<file path="config.mk">
export PLATFORM = asap7
export DESIGN_NAME = aes_tx_sched
export DESIGN_NICKNAME = d
export VERILOG_FILES = /design/src/rtl/aes_tx_pkg.sv /design/src/rtl/aes_tx_rate_gen.sv /design/src/rtl/aes_tx_sched.sv
export SDC_FILE = /design/constraint.sdc
export NUM_CORES = 1
export LEC_CHECK = 0
export BUFFER_PORTS_ARGS = -buffer_cell BUFx2_ASAP7_75t_R
export CORE_UTILIZATION = 32
export CORNER = TC
export DETAILED_ROUTE_END_ITERATION = 7
export PLACE_DENSITY = 0.64
export SYNTH_ARGS = -nofsm -noshare
export SYNTH_HDL_FRONTEND = slang
export SYNTH_SLANG_ARGS = --single-unit
</file>
<file path="constraint.sdc">
# times in ps, capacitances in fF
create_clock -name clk -period 330 [get_ports clk]
set_input_delay 33 -clock clk [delete_from_list [all_inputs] [get_ports clk]]
set_output_delay 33 -clock clk [all_outputs]
set_load 1 [all_outputs]
</file>
<file path="src/rtl/aes_tx_pkg.sv">
// Shared types and widths for the aes_tx scheduler.
//   BLK_W  : block width (AES state)
//   DIV_W  : width of the tx_en pacing divider
//   CNT_W  : width of the optional per-source grant counters
//   src_e  : producer id (SRC0 = encrypt core, SRC1 = decrypt core)
//   out_state_e : output slot state
package aes_tx_pkg;

  localparam int unsigned BLK_W = 128;
  localparam int unsigned DIV_W = 8;
  localparam int unsigned CNT_W = 16;

  typedef enum logic {
    SRC0 = 1'b0,
    SRC1 = 1'b1
  } src_e;

  typedef enum logic {
    ST_EMPTY = 1'b0,
    ST_FULL  = 1'b1
  } out_state_e;

  // Round-robin pick: a lone requester wins; on a tie the source not granted last wins.
  function automatic src_e rr_pick(input logic v0, input logic v1, input src_e last);
    if (v0 && v1) begin
      return (last == SRC0) ? SRC1 : SRC0;
    end else if (v0) begin
      return SRC0;
    end else begin
      return SRC1;
    end
  endfunction

endpackage

</file>
<file path="src/rtl/aes_tx_rate_gen.sv">
// Pacing strobe for the byte serializer.
// Ports:
//   clk, rst_n : clock, async active-low reset
//   div        : strobe period minus one (0 = strobe every cycle)
//   tx_en      : one-cycle strobe, registered
module aes_tx_rate_gen
  import aes_tx_pkg::*;
(
  input  logic             clk,
  input  logic             rst_n,
  input  logic [DIV_W-1:0] div,
  output logic             tx_en
);

  logic [DIV_W-1:0] cnt_q, cnt_d;
  logic             tx_en_q, tx_en_d;

  // ">=" rather than "==" so a div lowered below the running count still fires and reloads.
  always_comb begin
    cnt_d   = cnt_q + DIV_W'(1);
    tx_en_d = 1'b0;
    if (cnt_q >= div) begin
      cnt_d   = '0;
      tx_en_d = 1'b1;
    end
  end

  always_ff @(posedge clk or negedge rst_n) begin
    if (!rst_n) begin
      cnt_q   <= '0;
      tx_en_q <= 1'b0;
    end else begin
      cnt_q   <= cnt_d;
      tx_en_q <= tx_en_d;
    end
  end

  assign tx_en = tx_en_q;

endmodule

</file>
<file path="src/rtl/aes_tx_sched.sv">
// Round-robin scheduler feeding 128-bit blocks from two producers into the aes_tx
// serializer's single data slot, plus the serializer's en pacing strobe.
// Ports:
//   s0_*/s1_*  : valid/ready block inputs from the encrypt (src0) and decrypt (src1) cores
//   tx_data    : block presented to the serializer
//   tx_empty   : no block presented
//   tx_require : serializer pulse, presented block consumed
//   tx_en      : serializer enable strobe, period div+1
//   busy       : any block buffered anywhere
//   err        : sticky, tx_require seen while nothing was presented
//   cnt0/cnt1  : per-source grant counters, only when AES_TX_SCHED_CNT_EN is defined
module aes_tx_sched
  import aes_tx_pkg::*;
(
  input  logic             clk,
  input  logic             rst_n,
  input  logic             s0_valid,
  input  logic [BLK_W-1:0] s0_data,
  output logic             s0_ready,
  input  logic             s1_valid,
  input  logic [BLK_W-1:0] s1_data,
  output logic             s1_ready,
  output logic [BLK_W-1:0] tx_data,
  output logic             tx_empty,
  input  logic             tx_require,
  output logic             tx_en,
  input  logic [DIV_W-1:0] div,
  output logic             busy,
`ifdef AES_TX_SCHED_CNT_EN
  output logic [CNT_W-1:0] cnt0,
  output logic [CNT_W-1:0] cnt1,
`endif
  output logic             err
);

  out_state_e                  state_q, state_d;
  logic [1:0]                  hold_valid_q, hold_valid_d;
  logic [1:0][BLK_W-1:0]       hold_data_q, hold_data_d;
  logic [1:0]                  ready_q, ready_d;
  logic [BLK_W-1:0]            tx_data_q, tx_data_d;
  logic                        tx_empty_q, tx_empty_d;
  logic                        busy_q, busy_d;
  logic                        err_q, err_d;
  src_e                        last_grant_q, last_grant_d;
  src_e                        gsrc;
  logic                        slot_free;
  logic                        grant;
`ifdef AES_TX_SCHED_CNT_EN
  logic [1:0][CNT_W-1:0]       gcnt_q, gcnt_d;
`endif

  // Slot/hold bookkeeping: accept into free holds, grant one hold into a free slot.
  always_comb begin
    state_d      = state_q;
    hold_valid_d = hold_valid_q;
    hold_data_d  = hold_data_q;
    tx_data_d    = tx_data_q;
    last_grant_d = last_grant_q;
    err_d        = err_q;
    grant        = 1'b0;
`ifdef AES_TX_SCHED_CNT_EN
    gcnt_d       = gcnt_q;
`endif
    gsrc      = rr_pick(hold_valid_q[0], hold_valid_q[1], last_grant_q);
    slot_free = (state_q == ST_EMPTY) || tx_require;

    if (tx_require && (state_q == ST_EMPTY)) begin
      err_d = 1'b1;
    end

    if (slot_free && (|hold_valid_q)) begin
      grant              = 1'b1;
      tx_data_d          = hold_data_q[gsrc];
      hold_valid_d[gsrc] = 1'b0;
      last_grant_d       = gsrc;
      state_d            = ST_FULL;
`ifdef AES_TX_SCHED_CNT_EN
      gcnt_d[gsrc]       = gcnt_q[gsrc] + CNT_W'(1);
`endif
    end else if (slot_free) begin
      state_d = ST_EMPTY;
    end

    // A hold being granted has ready=0, so accept and grant never hit the same entry.
    if (s0_valid && ready_q[0]) begin
      hold_valid_d[0] = 1'b1;
      hold_data_d[0]  = s0_data;
    end
    if (s1_valid && ready_q[1]) begin
      hold_valid_d[1] = 1'b1;
      hold_data_d[1]  = s1_data;
    end

    ready_d    = ~hold_valid_d;
    tx_empty_d = (state_d == ST_EMPTY);
    busy_d     = (|hold_valid_d) || (state_d == ST_FULL);
  end

  always_ff @(posedge clk or negedge rst_n) begin
    if (!rst_n) begin
      state_q      <= ST_EMPTY;
      hold_valid_q <= '0;
      hold_data_q  <= '0;
      ready_q      <= 2'b11;
      tx_data_q    <= '0;
      tx_empty_q   <= 1'b1;
      busy_q       <= 1'b0;
      err_q        <= 1'b0;
      last_grant_q <= SRC1;
`ifdef AES_TX_SCHED_CNT_EN
      gcnt_q       <= '0;
`endif
    end else begin
      state_q      <= state_d;
      hold_valid_q <= hold_valid_d;
      hold_data_q  <= hold_data_d;
      ready_q      <= ready_d;
      tx_data_q    <= tx_data_d;
      tx_empty_q   <= tx_empty_d;
      busy_q       <= busy_d;
      err_q        <= err_d;
      last_grant_q <= last_grant_d;
`ifdef AES_TX_SCHED_CNT_EN
      gcnt_q       <= gcnt_d;
`endif
    end
  end

  aes_tx_rate_gen u_rate_gen (
    .clk   (clk),
    .rst_n (rst_n),
    .div   (div),
    .tx_en (tx_en)
  );

  assign s0_ready = ready_q[0];
  assign s1_ready = ready_q[1];
  assign tx_data  = tx_data_q;
  assign tx_empty = tx_empty_q;
  assign busy     = busy_q;
  assign err      = err_q;
`ifdef AES_TX_SCHED_CNT_EN
  assign cnt0     = gcnt_q[0];
  assign cnt1     = gcnt_q[1];
`endif

endmodule

</file>
==> results of run 1 <==
through the flow:
step | hold WS (ps) | instances | utilization
2_1_floorplan | 6.33 | 2169 | -
3_3_place_gp | 48.5 | 2771 | 0.382
3_5_place_dp | 49.1 | 2771 | 0.382
4_1_cts | -46.9 | 3380 | 0.442
5_1_grt | -1.11 | 3656 | 0.465
6_report | 5.00 | 3656 | 0.465
synth_stat cells:
| master | count | area [um2] |
|---|---|---|
| NAND3x1 | 1 | 0.160 |
| XOR2x2 | 2 | 0.321 |
| TIEHIx1 | 1 | 0.0437 |
| OA22x2 | 2 | 0.292 |
| OR3x1 | 1 | 0.0875 |
| AND4x1 | 4 | 0.408 |
| INVx2 | 3 | 0.175 |
| OA211x2 | 128 | 14.9 |
| INVx3 | 1 | 0.0729 |
| OAI21x1 | 2 | 0.233 |
| AND2x2 | 132 | 11.5 |
| DFFASRHQNx1 | 402 | 152 |
| AO22x1 | 1 | 0.131 |
| AOI21x1 | 128 | 14.9 |
| AO211x2 | 1 | 0.233 |
| OR2x2 | 4 | 0.350 |
| BUFx6f | 5 | 0.729 |
| NOR2x1 | 257 | 22.5 |
| XNOR2x1 | 4 | 0.700 |
| BUFx3 | 54 | 4.72 |
| AO21x1 | 389 | 34.0 |
| BUFx4f | 3 | 0.350 |
| INVx1 | 138 | 6.04 |
| AND5x1 | 2 | 0.233 |
| BUFx12f | 6 | 1.57 |
| AND4x2 | 1 | 0.117 |
| BUFx2 | 76 | 5.54 |
| OA21x2 | 4 | 0.408 |
| MAJx2 | 2 | 0.262 |
| OR5x1 | 2 | 0.233 |
| NAND2x1 | 7 | 0.612 |
| AND3x1 | 2 | 0.175 |
| AND5x2 | 2 | 0.583 |
| OR4x1 | 1 | 0.102 |
worst reg2reg max path: stages, from the launching register on:
cell and delay (ps):
DFFASRHQNx1 80, INVx2 28, BUFx24 35, OA211x2 103
AO21x1 26, AOI21x1 14
repair_timing:
item,CTS,global route
hold endpoints to repair,325,135
setup buffers,0,0
hold buffers,565,276
power groups by stage:
stage          clock [mW]  sequential [mW]  combinational [mW]
2_1_floorplan           0             2.92                2.99
3_3_place_gp            0             3.01                3.60
3_5_place_dp            0             3.02                3.63
4_1_cts              1.14             2.99                4.06
5_1_grt              1.18             3.04                4.47
6_report             1.13             3.00                4.25
worst min-delay path by stage:
stage                 start                            to  cells past startpoint
2_1_floorplan         rst_n      last_grant_q$_DFFE_PN1P_                      0
3_3_place_gp          rst_n      tx_data[105]$_DFFE_PN0P_                      1
3_5_place_dp          rst_n      tx_data[105]$_DFFE_PN0P_                      1
4_1_cts         s0_data[99]   hold_data_q[99]$_DFFE_PN0P_                      2
5_1_grt        s1_data[126]  hold_data_q[254]$_DFFE_PN0P_                      5
6_report        s1_data[67]  hold_data_q[195]$_DFFE_PN0P_                      5
sequential cells by signal, indices dropped and copies added, names as in the netlist:
register / cells
hold_data_q: 256
tx_data: 128
u_rate_gen.cnt_q: 8
hold_valid_q: 2
ready_q: 2
busy: 1
err: 1
last_grant_q: 1
state_q: 1
tx_empty: 1
u_rate_gen.tx_en: 1
layer usage:
| layer | track usage | wire length, um | part of all wire |
|---|---|---|---|
| M7 | 0 | 0 | 0 |
| M6 | 0 | 0 | 0 |
| M5 | 0.0176 | 276 | 0.035 |
| M4 | 0.0225 | 924 | 0.12 |
| M3 | 0.183 | 3880 | 0.50 |
| M2 | 0.216 | 2750 | 0.35 |
cells in the final DEF, fill, tap and decap left out, drive strengths merged, types with 4 or more instances in the layout:
cell type	netlist	layout
DFFASRHQN	402	402
XNOR2	4	4
OA21	4	4
OR2	4	4
AO21	389	389
AND4	5	5
NAND2	7	7
INV	142	149
AOI21	128	128
BUF	144	1353
TIEHI	1	402
AND5	4	4
AND2	132	132
OA211	128	128
NOR2	257	257
cell type report:
class,count,area (um2),area share
tie,402,17.6,0.0443
clock inverter,7,0.598,0.00151
clock buffer,37,9.49,0.0239
tap,271,7.90,0.0199
inverter,142,6.31,0.0159
timing repair buffer,1316,99.1,0.250
sequential,402,152,0.384
multi-input combinational,1079,104,0.261
logic make-up after synthesis:
| kind of cell | count (synthesis) |
|---|---|
| xor gates and xnor gates | 6 |
| adders and majority gates | 2 |
| buffers and inverters | 286 |
| other | 1 |
| and+or+nand+nor | 416 |
| DFF | 402 |
| AOI/OAI and AO/OA | 655 |
==> summary.md, run 1 <==
| Metric | Value |
|---|---|
| Status | `finished, final reports clean` |
| CP max stage delay | `around 80 ps` |
| I/O Pins | `roughly 400` |
| PostCTS Resize Cnt | `0` |
| Worst setup path end | `tx_data[24]$_DFFE_PN0P_` |
| Power Dens Cells | `around 21000 nW/um2` |
| Unique masters post-synth | `34` |
| Layout Skew | `13.1 ps` |
| CTS tree | `built` |
| Cell area after layout | `about 400 um2` |
| Post-route minimum period | `309 ps` |
| # clock sinks | `roughly 400` |
| Post-Place Setup Slack | `between 40 and 50 ps` |
| Switching part of the total | `0.357` |
| Worst Path Buf+Inv | `2` |
| Register area share after synthesis | `0.554` |
| TritonRoute pass-1 iters | `4` |
| Slowest CP cell | `DFFASRHQNx1` |
| Vias in the first global route | `~21000` |
| Nets | `roughly 3600` |
| TritonCTS Buffers | `24` |
| Fmax | `approximately 3200 MHz` |
| Final slew viol count | `0` |
| Compound-Gate Fraction of Synth Area | `0.237` |
| Fillers | `3799` |
| R2r worst-path depth | `5` |
| Adder-Cell Fraction of Synth Area | `0.000954` |
| GRT Util Overall | `0.0897` |
| Total of max-cap violations | `0` |
| Vias per Instance | `between 6 and 7` |
| Setup TNS | `0 ps` |
| Row count | `~110` |
| DR WL/cell | `~2.1 um` |
| Layout overhead on the synthesized area | `44.3%` |
| Worst-path cell chain | `INVx2 > BUFx24 > OA211x2 > AO21x1 > AOI21x1` |
| Syn Inst Count | `1768` |
| Final Hold Viols | `0` |
| Setup crit start kind | `flip-flop` |
| Die span in x | `roughly 31 um` |
| Worst r2r dst | `tx_data[24]$_DFFE_PN0P_` |
| Simple-Gate Fraction of Synth Area | `0.135` |
| Yosys reg bits | `approximately 400` |
| Reg2reg start | `hold_valid_q[0]$_DFF_PN0_` |
| Routed WL | `~7800 um` |
| Worst-Skew Late Latency | `101 ps` |
| N_diodes | `0` |
| Combinational power share | `0.507` |
| Synthesized area per cell | `between 0.15 and 0.2 um2` |
| Worst EP required | `about 400 ps` |
| Largest family of logic cells by synthesized area | `compound AO/OA/AOI/OAI gates` |
| DRC viols | `0` |
| FF-to-FF setup slack | `between 20 and 25 ps` |
| Clock share of power | `0.135` |
| Crit. Startpoint | `hold_valid_q[0]$_DFF_PN0_` |
| H-tree depth | `1` |
| GP Congestion | `about 0.56` |
| First DRT Iteration DRCs | `about 580` |
| CP endpoint kind | `flip-flop` |
| Leak | `between 200 and 300 nW` |
| Xor/xnor share of the synthesized area | `0.00371` |
| Maximum vdd drop | `between 6000 and 7000 uV` |
| Post-DP HPWL | `roughly 5200 um` |
| Routed via count | `23353` |
| Placed Area | `about 330 um2` |
| Clk buf depth | `3` |
| Core Area | `853 um2` |
| Crit Path Class | `reg -> reg` |
| Post-route ant nets | `0` |
| Port Buffers | `402` |
| CP Data Arrival Time | `approximately 380 ps` |
| First-pass GRT wire length | `11400 um` |
| Die Area | `~980 um2` |
| Worst-Margin Slew | `244 ps` |
| Worst slew margin | `0.237` |
| Crit. path cell count | `5` |
| Grt ovf | `0` |
| Psw | `2.99 mW` |
| Height of the die | `approximately 31 um` |
| Initial Util | `0.322` |
| Worst setup margin | `21.0 ps` |
| Hold Path Class | `in -> reg` |
| Total Power | `approximately 8.4 mW` |
| Final setup fails | `0` |
| Sequential power share | `0.358` |
| Crit path max fanout | `62` |
| Post-Syn Area | `275 um2` |
| Internal power | `around 5.4 mW` |
| Largest net degree at the start of global routing | `83` |
| Share of layout cells above drive strength 1 | `0.486` |
| RSZ-0062 raised after global routing | `false` |
| CP top delay family | `compound AO/OA/AOI/OAI gates` |
| Synth Warn # | `1` |
| Fin crit share | `0.936` |
| Register clock-pin slew on the reported worst setup and hold paths | `around 19 ps` |
| Clock root buffer | `BUFx8` |
Note: power is estimated with default switching activity, not from simulation.
==> inputs of run 2 (changes only) <==
Settings changed: SYNTH_HIERARCHICAL set to 1, SYNTH_MINIMUM_KEEP_SIZE set to 0.
==> run 2 against run 1 <==
  * Global-route usage shrank 0.22 points
  * Maximum frequency down 4.6%
  * First-iteration DRC count rose by 16%
  * Non-clock buffer count decreased by 50
  * Utilization up 0.47 points
  * Hold slack got worse by 0.96 ps
  * Critical endpoint is now tx_data[52]$_DFFE_PN0P_
==> summary.md, run 2 <==
| Metric | Value |
|---|---|
| Post-DP HPWL | `4760 um` |
| Fillers | `3707` |
| Most frequent cells in the layout | `BUFx2 (1211), DFFASRHQNx1 (402), TIEHIx1 (402), AO21x1 (387), NOR2x1 (254)` |
| Status | `finished, final reports clean` |
| Combinational power share | `0.484` |
| Cell area after layout | `around 380 um2` |
| I/O Pins | `403` |
| Placed Area | `around 310 um2` |
| Vias in the first global route | `between 15000 and 20000` |
| Total Power | `between 7 and 8 mW` |
| Layout overhead on the synthesized area | `44.7%` |
| Worst EP required | `approximately 400 ps` |
| GRT Util Overall | `0.0875` |
| Die span in x | `just over 30 um` |
| Final Hold Viols | `0` |
| Row count | `105` |
| Switching part of the total | `0.358` |
| Final slew viol count | `0` |
| Nets | `3459` |
| GP Congestion | `about 0.55` |
| Synth Warn # | `33` |
| Cts hold-fix bufs | `around 540` |
| H-tree depth | `1` |
| Final std cells w/o fill | `roughly 3500` |
| Power Dens Cells | `between 20000 and 25000 nW/um2` |
| Post-synth top area cell | `DFFASRHQNx1` |
| Vias per Instance | `around 6.3` |
| Psw | `2.86 mW` |
| M3 GRT Util | `0.178` |
| Grt ovf | `0` |
| Final setup fails | `0` |
| Worst slew margin | `0.268` |
| Initial Util | `0.325` |
| Share of layout cells above drive strength 1 | `0.457` |
| Clock share of power | `0.138` |
| Crit Path Class | `reg -> reg` |
| Crit path max fanout | `77` |
| Clock root buffer | `BUFx8` |
| Height of the die | `between 30 and 40 um` |
| CP Data Arrival Time | `between 300 and 400 ps` |
| Unique masters post-synth | `37` |
| TritonRoute pass-1 iters | `4` |
| TritonCTS Buffers | `24` |
| Clk buf depth | `3` |
| Core Area | `between 800 and 900 um2` |
| Syn Inst Count | `1612` |
| Synth top cells by count | `DFFASRHQNx1 (402), AO21x1 (388), NOR2x1 (254)` |
| Most flops, register | `hold_data_q` |
| GR peak layer | `M2` |
| Postcts setup bufs | `0` |
| M4 Usage GRT | `0.0279` |
| Hold WS | `slightly above 4 ps` |
| Setup crit start kind | `flip-flop` |
| Synthesized area per cell | `roughly 0.16 um2` |
| Sequential power share | `0.379` |
| Top cell type's share of synthesized area | `0.579` |
| Synth top area cells | `DFFASRHQNx1 (58%), AO21x1 (13%), NOR2x1 (8.4%), OAI22x1 (7.1%), AND2x2 (4.4%)` |
| CTS tree | `built` |
| Post-synth ARST share | `1.00` |
| Top_reg_cell synth | `DFFASRHQNx1` |
| Port Buffers | `about 400` |
| Post-route minimum period | `324 ps` |
| CP endpoint kind | `flip-flop` |
| Worst-Skew Late Latency | `roughly 100 ps` |
| Routed via count | `between 20000 and 25000` |
| Internal power | `5.13 mW` |
| DR WL/cell | `slightly above 2 um` |
| Cell with the most instances after synthesis | `DFFASRHQNx1` |
| Die Area | `between 900 and 1000 um2` |
| Maximum vdd drop | `between 9000 and 10000 uV` |
| Register clock-pin slew on the reported worst setup and hold paths | `roughly 17 ps` |
| Leak | `about 250 nW` |
| M2 usage | `0.203` |
| Total of max-cap violations | `0` |
| DRC viols | `0` |
| Layout Skew | `around 13 ps` |
| Fmax | `roughly 3100 MHz` |
| DP Cell Count | `roughly 2600` |
| Most common cell after layout, fill and taps aside | `BUFx2` |
| PostCTS Resize Cnt | `0` |
| # clock sinks | `402` |
| Routed WL | `7210 um` |
| Post-Syn Area | `roughly 260 um2` |
| N_diodes | `0` |
| First DRT Iteration DRCs | `around 670` |
| Yosys reg bits | `approximately 400` |
| First-pass GRT wire length | `10700 um` |
| Worst-Margin Slew | `234 ps` |
| Hold Path Class | `in -> reg` |
| Setup TNS | `0 ps` |
| Post-route ant nets | `0` |
| Register area share after synthesis | `0.579` |
| Max reg flops | `~260` |
| Fin crit share | `0.981` |
| Largest net degree at the start of global routing | `a little under 80` |
run 2: cell types whose count changed in the layout (fill, tap and decap cells not counted), sizes merged, moves of 2 or more:
cell   previous run  this run
BUF            1353      1301
OAI22             0       128
NAND2             7         9
AOI21           128         1
OR3               1         3
OA211           128         0
INV             149       145
run 2: worst paths after layout:
check	start	to	slack (ps)	cells past startpoint
min in group asynchronous	rst_n	tx_data[101]$_DFFE_PN0P_	18	5
setup / recovery	hold_valid_q[1]$_DFF_PN0_	tx_data[52]$_DFFE_PN0P_	6	5
hold reg to reg	tx_data[45]$_DFFE_PN0P_	tx_data[45]$_DFFE_PN0P_	56	1
hold / removal	s1_data[11]	hold_data_q[139]$_DFFE_PN0P_	4	5
max in group asynchronous	rst_n	tx_empty$_DFF_PN1_	174	5
setup reg to reg	hold_valid_q[1]$_DFF_PN0_	tx_data[52]$_DFFE_PN0P_	6	5
run 2: kinds of logic after synthesis:
family	count (synthesis)	share of synthesized area
compound gates	529	0.206
xor+xnor	6	0.00387
fa+ha+maj	2	0.000996
buf+inv	254	0.0680
flops	402	0.579
other cells	2	0.000332
simple gates	417	0.142
run 2: worst max-delay path, cell delays in order, from the launching register on:
cell and delay, ps:
DFFASRHQNx1 71, INVx2 21, AO21x2 32, BUFx10 31
AND2x2 59, OAI22x1 15
run 2: power by group through the flow:
stage          sequential, mW  clock [mW]  combinational (mW)
6_report                 3.03        1.10                3.86
4_1_cts                  3.02        1.11                3.66
5_1_grt                  3.07        1.15                4.06
3_5_place_dp             3.05           0                3.24
3_3_place_gp             3.04           0                3.21
2_1_floorplan            2.97           0                2.72
run 2: stage by stage:
step            util  worst slack [ps]
6_report       0.470              6.16
3_5_place_dp   0.385              47.6
4_1_cts        0.445              37.4
2_1_floorplan      -              89.8
5_1_grt        0.470             -1.17
3_3_place_gp   0.385              50.2
run 2: layout make-up:
cell class	instances	area (um2)	share of cell area
inverter	140	6.18	0.0162
multi-input combinational	954	93.0	0.244
clock buffer	35	9.08	0.0238
timing repair buffer	1266	94.6	0.248
sequential	402	152	0.400
tap	263	7.67	0.0201
tie	402	17.6	0.0461
clock inverter	6	0.714	0.00187
run 2: per-layer routing:
metal | vias to the layer above | wire, um | part of all wire
M1 | 8033 | - | -
M2 | 11826 | 2480 | 0.34
M3 | 1686 | 3520 | 0.49
M4 | 250 | 924 | 0.13
M5 | 2 | 279 | 0.039
M6 | 0 | 2 | 0.00028
M7 | - | 0 | 0
